$ cat src/rtl/tx_byte_fifo.sv
// ---------------------------------------------------------------------------
// tx_byte_fifo
//   Byte FIFO between the CPU TX staging buffer (tx_cpu_buf) and the TX
//   serializer. It accepts one byte per clock from the staging buffer and
//   returns has_space as that buffer's fifo_has_space input. It presents
//   bytes first-word-fall-through on a valid/ready port and reports the
//   current fill level.
//
//   Optional feature: define TX_FIFO_WATERMARK_EN to make low_water a
//   registered "level <= LOW_WATER" flag, which the CPU side uses as its
//   refill interrupt source. If the macro is undefined, low_water is tied
//   to 0 and the LOW_WATER parameter is ignored.
//
// Parameters
//   ADDR_W     log2 of the depth, DEPTH = 1 << ADDR_W (ADDR_W >= 1)
//   LOW_WATER  low-water threshold in bytes, 0..DEPTH
//
// Ports
//   clk        single clock; all logic runs on the rising edge
//   reset_n    synchronous active-low reset; has priority over flush
//   flush      synchronous clear of the FIFO contents
//   in_data    byte offered by the staging buffer
//   in_valid   the staging buffer is offering a byte
//   has_space  the FIFO can accept in_data this cycle
//   out_data   head byte; its value is don't-care while out_valid = 0
//   out_valid  a head byte is present
//   out_ready  the serializer takes the head byte this cycle
//   level      number of bytes stored, 0..DEPTH
//   low_water  level <= LOW_WATER (only with TX_FIFO_WATERMARK_EN)
// ---------------------------------------------------------------------------
module tx_byte_fifo #(
  parameter int ADDR_W    = 4,
  parameter int LOW_WATER = 4
) (
  input  logic              clk,
  input  logic              reset_n,
  input  logic              flush,
  input  logic [7:0]        in_data,
  input  logic              in_valid,
  output logic              has_space,
  output logic [7:0]        out_data,
  output logic              out_valid,
  input  logic              out_ready,
  output logic [ADDR_W:0]   level,
  output logic              low_water
);

  localparam int              DEPTH      = 1 << ADDR_W;
  localparam logic [ADDR_W:0] FULL_LEVEL = (ADDR_W + 1)'(DEPTH);

  logic [7:0]        r_mem [DEPTH];
  logic [ADDR_W-1:0] r_wr_ptr;
  logic [ADDR_W-1:0] r_rd_ptr;
  logic [ADDR_W:0]   r_level;
  logic [ADDR_W:0]   w_level_next;
  logic              w_push;
  logic              w_pop;

  // has_space is built only from the registered level and the two
  // sideband inputs. As a result, no combinational path runs from out_ready
  // back to the staging buffer. A full FIFO that pops this cycle opens up
  // space only in the following cycle.
  assign has_space = reset_n & ~flush & (r_level != FULL_LEVEL);
  assign out_valid = reset_n & (r_level != '0);
  assign out_data  = r_mem[r_rd_ptr];
  assign level     = r_level;

  assign w_push = in_valid & has_space;
  assign w_pop  = out_valid & out_ready;

  always_comb begin
    // NOTE: a default assignment before the conditional updates keeps this
    // block purely combinational; without it, a latch would be inferred.
    w_level_next = r_level;
    if (w_push && !w_pop) begin
      w_level_next = r_level + 1'b1;
    end else if (!w_push && w_pop) begin
      w_level_next = r_level - 1'b1;
    end
  end

  // NOTE: the storage array has no reset. Every slot is written before it
  // can be read, because out_valid depends on the level. Leaving reset out
  // also allows the array to map onto RAM.
  always_ff @(posedge clk) begin
    if (w_push) begin
      r_mem[r_wr_ptr] <= in_data;
    end
  end

  // NOTE: all state registers use non-blocking assignments. Every flop then
  // samples its pre-edge value, whatever the order of evaluation.
  always_ff @(posedge clk) begin
    if (!reset_n) begin
      r_wr_ptr <= '0;
      r_rd_ptr <= '0;
      r_level  <= '0;
    end else if (flush) begin
      // A push cannot happen here because has_space is low. A pop in this
      // cycle is dropped on purpose.
      r_wr_ptr <= '0;
      r_rd_ptr <= '0;
      r_level  <= '0;
    end else begin
      // The pointers are exactly ADDR_W bits wide, so they wrap from
      // DEPTH-1 to 0 without any extra logic.
      if (w_push) r_wr_ptr <= r_wr_ptr + 1'b1;
      if (w_pop)  r_rd_ptr <= r_rd_ptr + 1'b1;
      r_level <= w_level_next;
    end
  end

`ifdef TX_FIFO_WATERMARK_EN
  localparam logic [ADDR_W:0] LW_THRESH = (ADDR_W + 1)'(LOW_WATER);

  logic r_low_water;

  // The flag is computed from the next level, so it agrees with level in
  // the same cycle.
  always_ff @(posedge clk) begin
    if (!reset_n || flush) begin
      r_low_water <= 1'b1;
    end else begin
      r_low_water <= (w_level_next <= LW_THRESH);
    end
  end

  assign low_water = r_low_water;
`else
  // The threshold has no effect in this build. Referencing it here keeps
  // the parameter visibly consumed.
  logic w_unused_low_water;
  assign w_unused_low_water = (LOW_WATER != 0);
  assign low_water          = 1'b0;
`endif

endmodule

$ cat config.mk
export PLATFORM = ihp-sg13g2
export DESIGN_NAME = tx_byte_fifo
export DESIGN_NICKNAME = d
export VERILOG_FILES = /design/src/rtl/tx_byte_fifo.sv
export SDC_FILE = /design/constraint.sdc
export NUM_CORES = 1
export LEC_CHECK = 0
export BUFFER_PORTS_ARGS = -buffer_cell sg13g2_buf_2
export CAP_MARGIN = 30
export CORE_MARGIN = 25
export CORE_UTILIZATION = 60
export DETAILED_ROUTE_END_ITERATION = 10
export PLACE_DENSITY = 0.89
export SYNTH_ARGS = -nofsm -noshare
export SYNTH_HDL_FRONTEND = slang
export SYNTH_SLANG_ARGS = --single-unit
$ cat constraint.sdc
create_clock -name clk -period 1.6 [get_ports clk]
set_clock_uncertainty 0.2 [all_clocks]
set_input_delay 0.08 -clock clk [delete_from_list [all_inputs] [get_ports clk]]
set_output_delay 0.08 -clock clk [all_outputs]
set_load 0.02 [all_outputs]
* Word level (Yosys, flattened, before mapping)
Memories as Yosys holds them, arrays and structs flattened. A register that Yosys moved wholly into a read port is not among the register bits.
Index checks and enable logic that the tools add are counted.
** Word-level totals
- Register bits :: 13
- Bits in latches :: 0
- Bits in writable memories :: 128
- Bits in read-only memories :: 0
- Input bits :: 13
- Output and inout bits :: 16
- Word-level logic and storage cells :: 29
- Memories kept :: 1
** Memory list
- r_mem :: words 16, bits a word 8, read ports 1, clocked after Yosys merged registers in 1, wr ports 1, RTL line 51 : logic [7:0] r_mem [DEPTH];
** Operators by class
- $add $sub $neg :: 4
- Multiply operators :: 0
- Divide/modulo/power cells :: 0
- Magnitude comparators :: 0
- Eq/ne operators :: 1
- Shift operators :: 0
- Multiplexer cells :: 6
- Bitwise gates (word level) :: 7
- Reductions and logical operators :: 7
** Operator list (count)
- $mux 5 :: 2
- $add 4x1->4 const B :: 2
- $mux 4 :: 2
- $add 5x1->5 const B :: 1
- $and 1x1->1 :: 5
- $ne 5x5->1 const B :: 1
- $reduce_bool 5->1 :: 1
- $sub 5x1->5 const B :: 1
- $logic_and 1x1->1 :: 2
- $logic_not 1->1 :: 2
- $mux 1 :: 2
- $not 1->1 :: 2
- $reduce_bool 2->1 :: 1
- $reduce_or 2->1 :: 1

* Logic depth before layout (Yosys ltp)
Gate-level depths: netlist of the first run.
- Depth in word-level cells :: 8
- Depth in mapped cells :: 9
- Depth with buffers taken out :: 5

* Worst setup path before layout of the first run
OpenSTA, ideal clock, no wires.
- Kind :: register to register
- Start point :: register r_level[1] (netlist: level[1])
- End point :: memory r_mem[13][0]
- Arrival :: 1213 ps
- Slack :: 65 ps
- Stages on the path, launching flop included :: 10
- Buffers on the path :: 4
- Period minus slack after synthesis :: 1535 ps
- Path through :: dfrbpq_1 > buf_16 > or4_1 > buf_4 > o21ai_1 > buf_4 > nor3_2 > nand4_1 > buf_4 > mux2_1
** Between the ends
- Longest elaborated chain between the ends :: 5
** RTL lines
- start, declared :: RTL line 54 : logic [ADDR_W:0] r_level;
- start signal, assigned :: RTL line 109 : r_level <= w_level_next;
- $ne 5x5->1 :: RTL line 63 : assign has_space = reset_n & ~flush & (r_level != FULL_LEVEL);
- $and 1x1->1 :: RTL line 63
- $and 1x1->1 :: RTL line 68 : assign w_push = in_valid & has_space;
- $mux 1 :: RTL line 86 : if (w_push) begin
- $mux 1 (not written as such) :: RTL line 87 : r_mem[r_wr_ptr] <= in_data;
- end, declared :: RTL line 51
No other way between the ends.

==> results of run 1 <==
[worst paths after layout]
| check | depth (start not counted) | from | to | slack (ns) |
|---|---|---|---|---|
| max | 4 | flop | out_data[7] | -0.08 |
| min | 3 | in_data[4] | r_mem[0][4]$_DFFE_PP_ | 0.08 |
| max reg2reg | 8 | level[3]$_SDFFE_PP0P_ | r_mem[0][2]$_DFFE_PP_ | 0 |
| min reg2reg | 1 | r_mem[1][5]$_DFFE_PP_ | r_mem[1][5]$_DFFE_PP_ | 0.11 |
[cells in the mapped netlist, drive strengths merged, types with 5 or more instances]
library cell	number
buf	53
dfrbpq	145
inv	8
mux2	129
mux4	40
nand2	18
nand4	6
nor2	19
nor3	7
nor4	5
o21ai	11
xnor2	5
[worst register-to-register path: stages, from the launching register on]
cell	delay, ns
dfrbpq_1	0.17
or4_1	0.23
o21ai_1	0.17
buf_4	0.17
nor3_2	0.07
buf_4	0.09
nand2_2	0.07
buf_8	0.11
mux2_1	0.19
[metrics by stage]
step	total power, mW	setup TNS [ns]	cell area [µm²]	util
2_1_floorplan	5.39	0	13600	-
4_1_cts	9.82	-0.387	16000	0.792
3_5_place_dp	5.50	0	13900	0.689
5_1_grt	10.1	-1.54	16300	0.808
3_3_place_gp	5.48	0	13900	0.689
6_report	9.91	-0.328	16300	0.809
[cell type report]
class | count | area (µm²) | share of cell area
tie cells | 146 | 1060 | 0.0649
inverters | 8 | 49.0 | 0.00300
repair buffers | 128 | 1690 | 0.103
multi-input cells | 267 | 4840 | 0.296
diodes | 1 | 5.44 | 0.000333
clock buffers | 49 | 1500 | 0.0921
flip-flops and latches | 145 | 7110 | 0.435
clock inverters | 15 | 81.6 | 0.00500
[flip-flops by register name, indices dropped and copies added (netlist names), named ones only]
signal	flops
r_rd_ptr	4
level	5
r_mem	128
r_wr_ptr	4
[per-layer routing]
layer	part of all wire	track usage	vias to the layer above
Metal1	-	-	2292
Metal2	0.56	0.231	2318
Metal3	0.37	0.124	241
Metal4	0.070	0.00732	3
Metal5	0.0012	0	-
[logic make-up after synthesis]
kind of cell / count (synthesis) / synth area share
compound gates: 19 / 0.0157
xor+xnor: 8 / 0.00921
buf+inv: 61 / 0.0518
flops: 145 / 0.564
mux: 169 / 0.307
other cells: 2 / 0.00115
simple gates: 71 / 0.0520
[power breakdown]
group / total, mW / internal, mW / switching (mW)
clock: 4.35 / 2.99 / 1.36
sequential: 5.10 / 5.05 / 0.0475
combinational: 0.465 / 0.245 / 0.219
total: 9.91 / 8.29 / 1.62
[repair_timing]
action                                 in CTS  in global routing
setup buffers                              12                 10
hold buffers                               13                  0
endpoints found under the hold margin     127                  0
resized for setup                          20                 49
setup endpoints to repair                  16                135
pin swaps                                   0                  4
==> out/metrics.cfg, run 1 <==
[detailed_routing]
via_per_inst=6.40
wl_metal3_mm=9.98
drtIter0Drc=374
final_antenna_net_count=0
wl_metal4_mm=1.86
routed_wl_mm=26.7
wl_metal2_mm=14.8
dr_total_vias=4854
drcViolationCount=0
first_pass_iters=4
wl_per_cell_um=35.2

[finish]
layout.nets=758
fill_cells=628
final_common_cell=tiehi
fin_cells=759
final_cell_mix=tiehi, dfrbpq_1, mux2_1
drive_gt1_frac=0.178
syn_to_final_growth_pct=29.6

[worst_setup_path]
critical_path_required_ns=1.32
crit_buf_inv=2
cpPeakStageDelay_ns=0.29
path_max_fanout=5
cp_top_family=multiplexers
start_kind=flop
arrival_ns=1.40
crit_chain=buf_8 > mux4_1 > mux4_1 > buf_8
cp_slowest_cell=mux4_1
crit_type=flop to output pin
end_kind=output pin

[placed_design]
place.gp.congestion=0.484
dp_hpwl_mm=15.9
dp.cells=660
io_buffers=27
dp_slack_ns=0.0786

[sta]
fin_ws_ns=-0.0779
layout_min_cycle_time_ns=1.68
hold_viol_final=0
drv_fanout=1
max_clock_freq_mhz=596
timing.hold.ws_ns=0.0847
slew-limit-headroom=0.836
min_period_over_period=1.05
maxSlewViolCount=0
tightest_slew_ns=0.411
rsz0062_at_grt=true
setup_viol=7

[global_routing]
grt.total_usage=0.0875
gr-total-overflow=0
grt_antenna_before_repair=0
grt_pass1_vias=4977
grt_pass1_wl_mm=37.7
grt_max_degree=17

[clocking]
path_clk_slew_ns=0.02
cts.sinks=145
cts_tree=built
cts_buffer_depth=3
cts_made_buffers=49
cts_root_buf=buf_8
htreeDepth=5
clock_latency_ns=0.37

[floorplan]
dieArea_um2=38000
taps=0
die_x_um=195
die_h_um=195
io_pins=29
coreArea_um2=20200
rows=37
start_util=0.624

[logic_synthesis]
synth-seq-area-share=0.564
syn_area_per_cell_um2=26.5
synth_seq_cells=145
ys.flop_type=dfrbpq_1
yosys.area.top_type_share=0.564
synth_cell_types=36
synthCells=475
yosys.area.top_type=dfrbpq_1
synth_area_um2=12600
synthTopCellsByArea=dfrbpq_1, mux2_1, mux4_1
synth-warning-count=1

[power_and_ir_drop]
power.leakage_nw=398
power.density_nw_per_um2=607
vdd.ir_drop.worst_mv=11.7

[flow_run]
maxCapViolations=0

[status]
run_status=finished with violations
violations=fanout limit, setup timing

[worst_hold_path]
min_path_type=input pin to flop

No activity file was read; power rests on OpenSTA's default activity.
==> inputs of run 2 (changes only) <==
--- a/config.mk
+++ b/config.mk
@@ -10,7 +10,7 @@
 export CORE_MARGIN = 25
 export CORE_UTILIZATION = 60
 export DETAILED_ROUTE_END_ITERATION = 10
-export PLACE_DENSITY = 0.89
+export PLACE_DENSITY = 0.93
 export SYNTH_ARGS = -nofsm -noshare
 export SYNTH_HDL_FRONTEND = slang
 export SYNTH_SLANG_ARGS = --single-unit
==> run 2 against run 1 <==
  * The flow still finishes with violations (fanout limit, setup timing)
  * Sequential power hardly changed
  * Flip-flop and latch count stayed put
  * Utilization is 0.081 points lower
  * Register-to-register slack worse by 0.09 ns
  * Largest cell class unchanged
==> out/metrics.cfg, run 2 (synthesis results as in run 1) <==
[status]
run_status=finished with violations
violations=fanout limit, setup timing

[floorplan]
coreArea_um2=20200  ; unchanged
start_util=0.624  ; unchanged
dieArea_um2=38000  ; unchanged
rows=37  ; unchanged
die_h_um=195  ; unchanged
taps=0  ; unchanged
die_x_um=195  ; unchanged
io_pins=29  ; unchanged

[worst_setup_path]
crit_chain=or4_1 > o21ai_1 > buf_2 > buf_1 > nor3_2 > buf_2 > nand2_2 > buf_8 > mux2_1
startpoint=level[0]$_SDFFE_PP0P_
crit_buf_inv=4  ; +2
cpPeakStageDelay_ns=0.22  ; -0.07 ns
path_max_fanout=5  ; unchanged
cp_slowest_cell=or4_1
cp_common_cell=buf_2
rr_startpoint=level[0]$_SDFFE_PP0P_
crit_type=flop to flop
end_kind=flop
critical_path_required_ns=1.64  ; +0.32 ns
arrival_ns=1.73  ; +0.33 ns
start_kind=flop
cp_top_family=buffers and inverters

[sta]
drv_fanout=1  ; unchanged
hold_viol_final=0  ; unchanged
setup_tns_ns=-1.92  ; -1.59 ns
fin_ws_ns=-0.0915  ; -0.0136 ns
tightest_slew_ns=0.379  ; -0.0323 ns
max_clock_freq_mhz=591  ; -0.80%
rsz0062_at_grt=true
min_period_over_period=1.06  ; +0.00849
setup_viol=69  ; +62
slew-limit-headroom=0.849  ; +0.0129
layout_min_cycle_time_ns=1.69  ; +0.0136 ns
maxSlewViolCount=0  ; unchanged

[global_routing]
grt_antenna_before_repair=0  ; unchanged
gr-total-overflow=0  ; unchanged
grt.total_usage=0.0935  ; +0.00607
grt_pass1_wl_mm=40.3  ; +6.8%
grt_max_degree=17  ; unchanged
grt_pass1_vias=5072  ; +1.9%

[detailed_routing]
wl_metal4_mm=2.80  ; +50%
drtIter0Drc=558  ; +49%
drcViolationCount=0  ; unchanged
wl_per_cell_um=38.0  ; +8.0%
wl_metal3_mm=10.7  ; +7.1%
routed_wl_mm=28.6  ; +7.3%
via_per_inst=6.74  ; +5.3%
dr_total_vias=5080  ; +4.7%
wl_metal2_mm=15.1  ; +1.7%
final_antenna_net_count=0  ; unchanged
first_pass_iters=5  ; +1

[placed_design]
dpl_cell_area_um2=13900  ; -0.25%
dp.cells=664  ; +0.61%
io_buffers=27  ; unchanged
dp_hpwl_mm=15.9  ; -0.12%
place.gp.congestion=0.497  ; +2.6%

[clocking]
cts_made_buffers=49  ; unchanged
path_clk_slew_ns=0.03  ; about the same
cts_root_buf=buf_8
cts_tree=built
clock_latency_ns=0.37  ; about the same
htreeDepth=5  ; unchanged
cts.sinks=145  ; unchanged
cts_buffer_depth=3  ; unchanged

[finish]
insertedDiodeCount=0  ; -1
fill_cells=585  ; -6.8%
final_cell_mix=tiehi, dfrbpq_1, mux2_1
final_common_cell=tiehi
top_register=r_mem
layout.nets=754  ; -0.53%
fin_cells=754  ; -0.66%
largest_reg_flops=128  ; unchanged
finalInstanceArea_um2=16300  ; -0.10%
largestRegisters=r_mem x128, level x5
drive_gt1_frac=0.195  ; +0.0169
syn_to_final_growth_pct=29.5

[power_and_ir_drop]
vdd.ir_drop.worst_mv=11.4  ; -2.4%
power.leakage_nw=407  ; +2.3%
power.density_nw_per_um2=610  ; +0.54%
power_mw=9.95  ; +0.44%

[worst_hold_path]
hold_start=in_data[0]
min_path_type=input pin to flop

[flow_run]
maxCapViolations=0  ; unchanged

-- run 2: cell count changes in the layout (fill, tap and decap cells not counted), sizes merged --
cell,previous run,this run
buf,164,161
antennanp,1,0
dlygate4sd3,13,12
-- run 2: final timing paths --
| kind | endpoint | slack (ns) | cells past startpoint |
|---|---|---|---|
| setup / recovery | r_mem[1][4]$_DFFE_PP_ | -0.09 | 9 |
| setup reg to reg | r_mem[1][4]$_DFFE_PP_ | -0.09 | 9 |
| hold reg to reg | r_mem[7][3]$_DFFE_PP_ | 0.12 | 1 |
| hold / removal | r_mem[5][0]$_DFFE_PP_ | 0.1 | 3 |
-- run 2: metrics by stage --
| stage | util | hold slack, ns | worst slack, ns |
|---|---|---|---|
| 4_1_cts | 0.788 | 0.0787 | -0.0952 |
| 3_5_place_dp | 0.687 | 0.0856 | -0.168 |
| 5_1_grt | 0.808 | 0.0833 | -0.156 |
| 2_1_floorplan | - | 0.0527 | 0.0650 |
| 6_report | 0.808 | 0.0981 | -0.0915 |
| 3_3_place_gp | 0.687 | 0.0810 | -0.0990 |
-- run 2: worst register-to-register path, stage by stage, from the launching register on --
cell and delay, ns:
dfrbpq_2 0.19, or4_1 0.22, o21ai_1 0.18, buf_2 0.15, buf_1 0.08, nor3_2 0.04, buf_2 0.12, nand2_2 0.08
buf_8 0.11, mux2_1 0.20
-- run 2: what timing repair did --
action	4_1_cts	5_1_grt
pin swaps	4	6
endpoints found under the setup margin	103	115
setup buffers	6	8
endpoints found under the hold margin	105	0
resized for setup	39	56
hold buffers	12	0
-- run 2: cell type report --
type	instances	area, µm²	area share
Multi-Input combinational cell	267	4880	0.299
Sequential cell	145	7110	0.436
Inverter	8	45.4	0.00278
Tie cell	146	1060	0.0649
Timing Repair Buffer	124	1630	0.100
Clock inverter	15	81.6	0.00500
Clock buffer	49	1500	0.0922
-- run 2: report_power, final --
group / switching [mW] / internal [mW]
logic: 0.232 / 0.220
clock network: 1.41 / 2.99
registers: 0.0472 / 5.05
total: 1.69 / 8.26
-- run 2: layer usage --
layer   up-vias  part of all wire  global-route usage
Metal3      333              0.37               0.123
Metal2     2449              0.53               0.256
Metal5        -            0.0021                   0
Metal1     2288                 -                   -
Metal4       10             0.098              0.0109
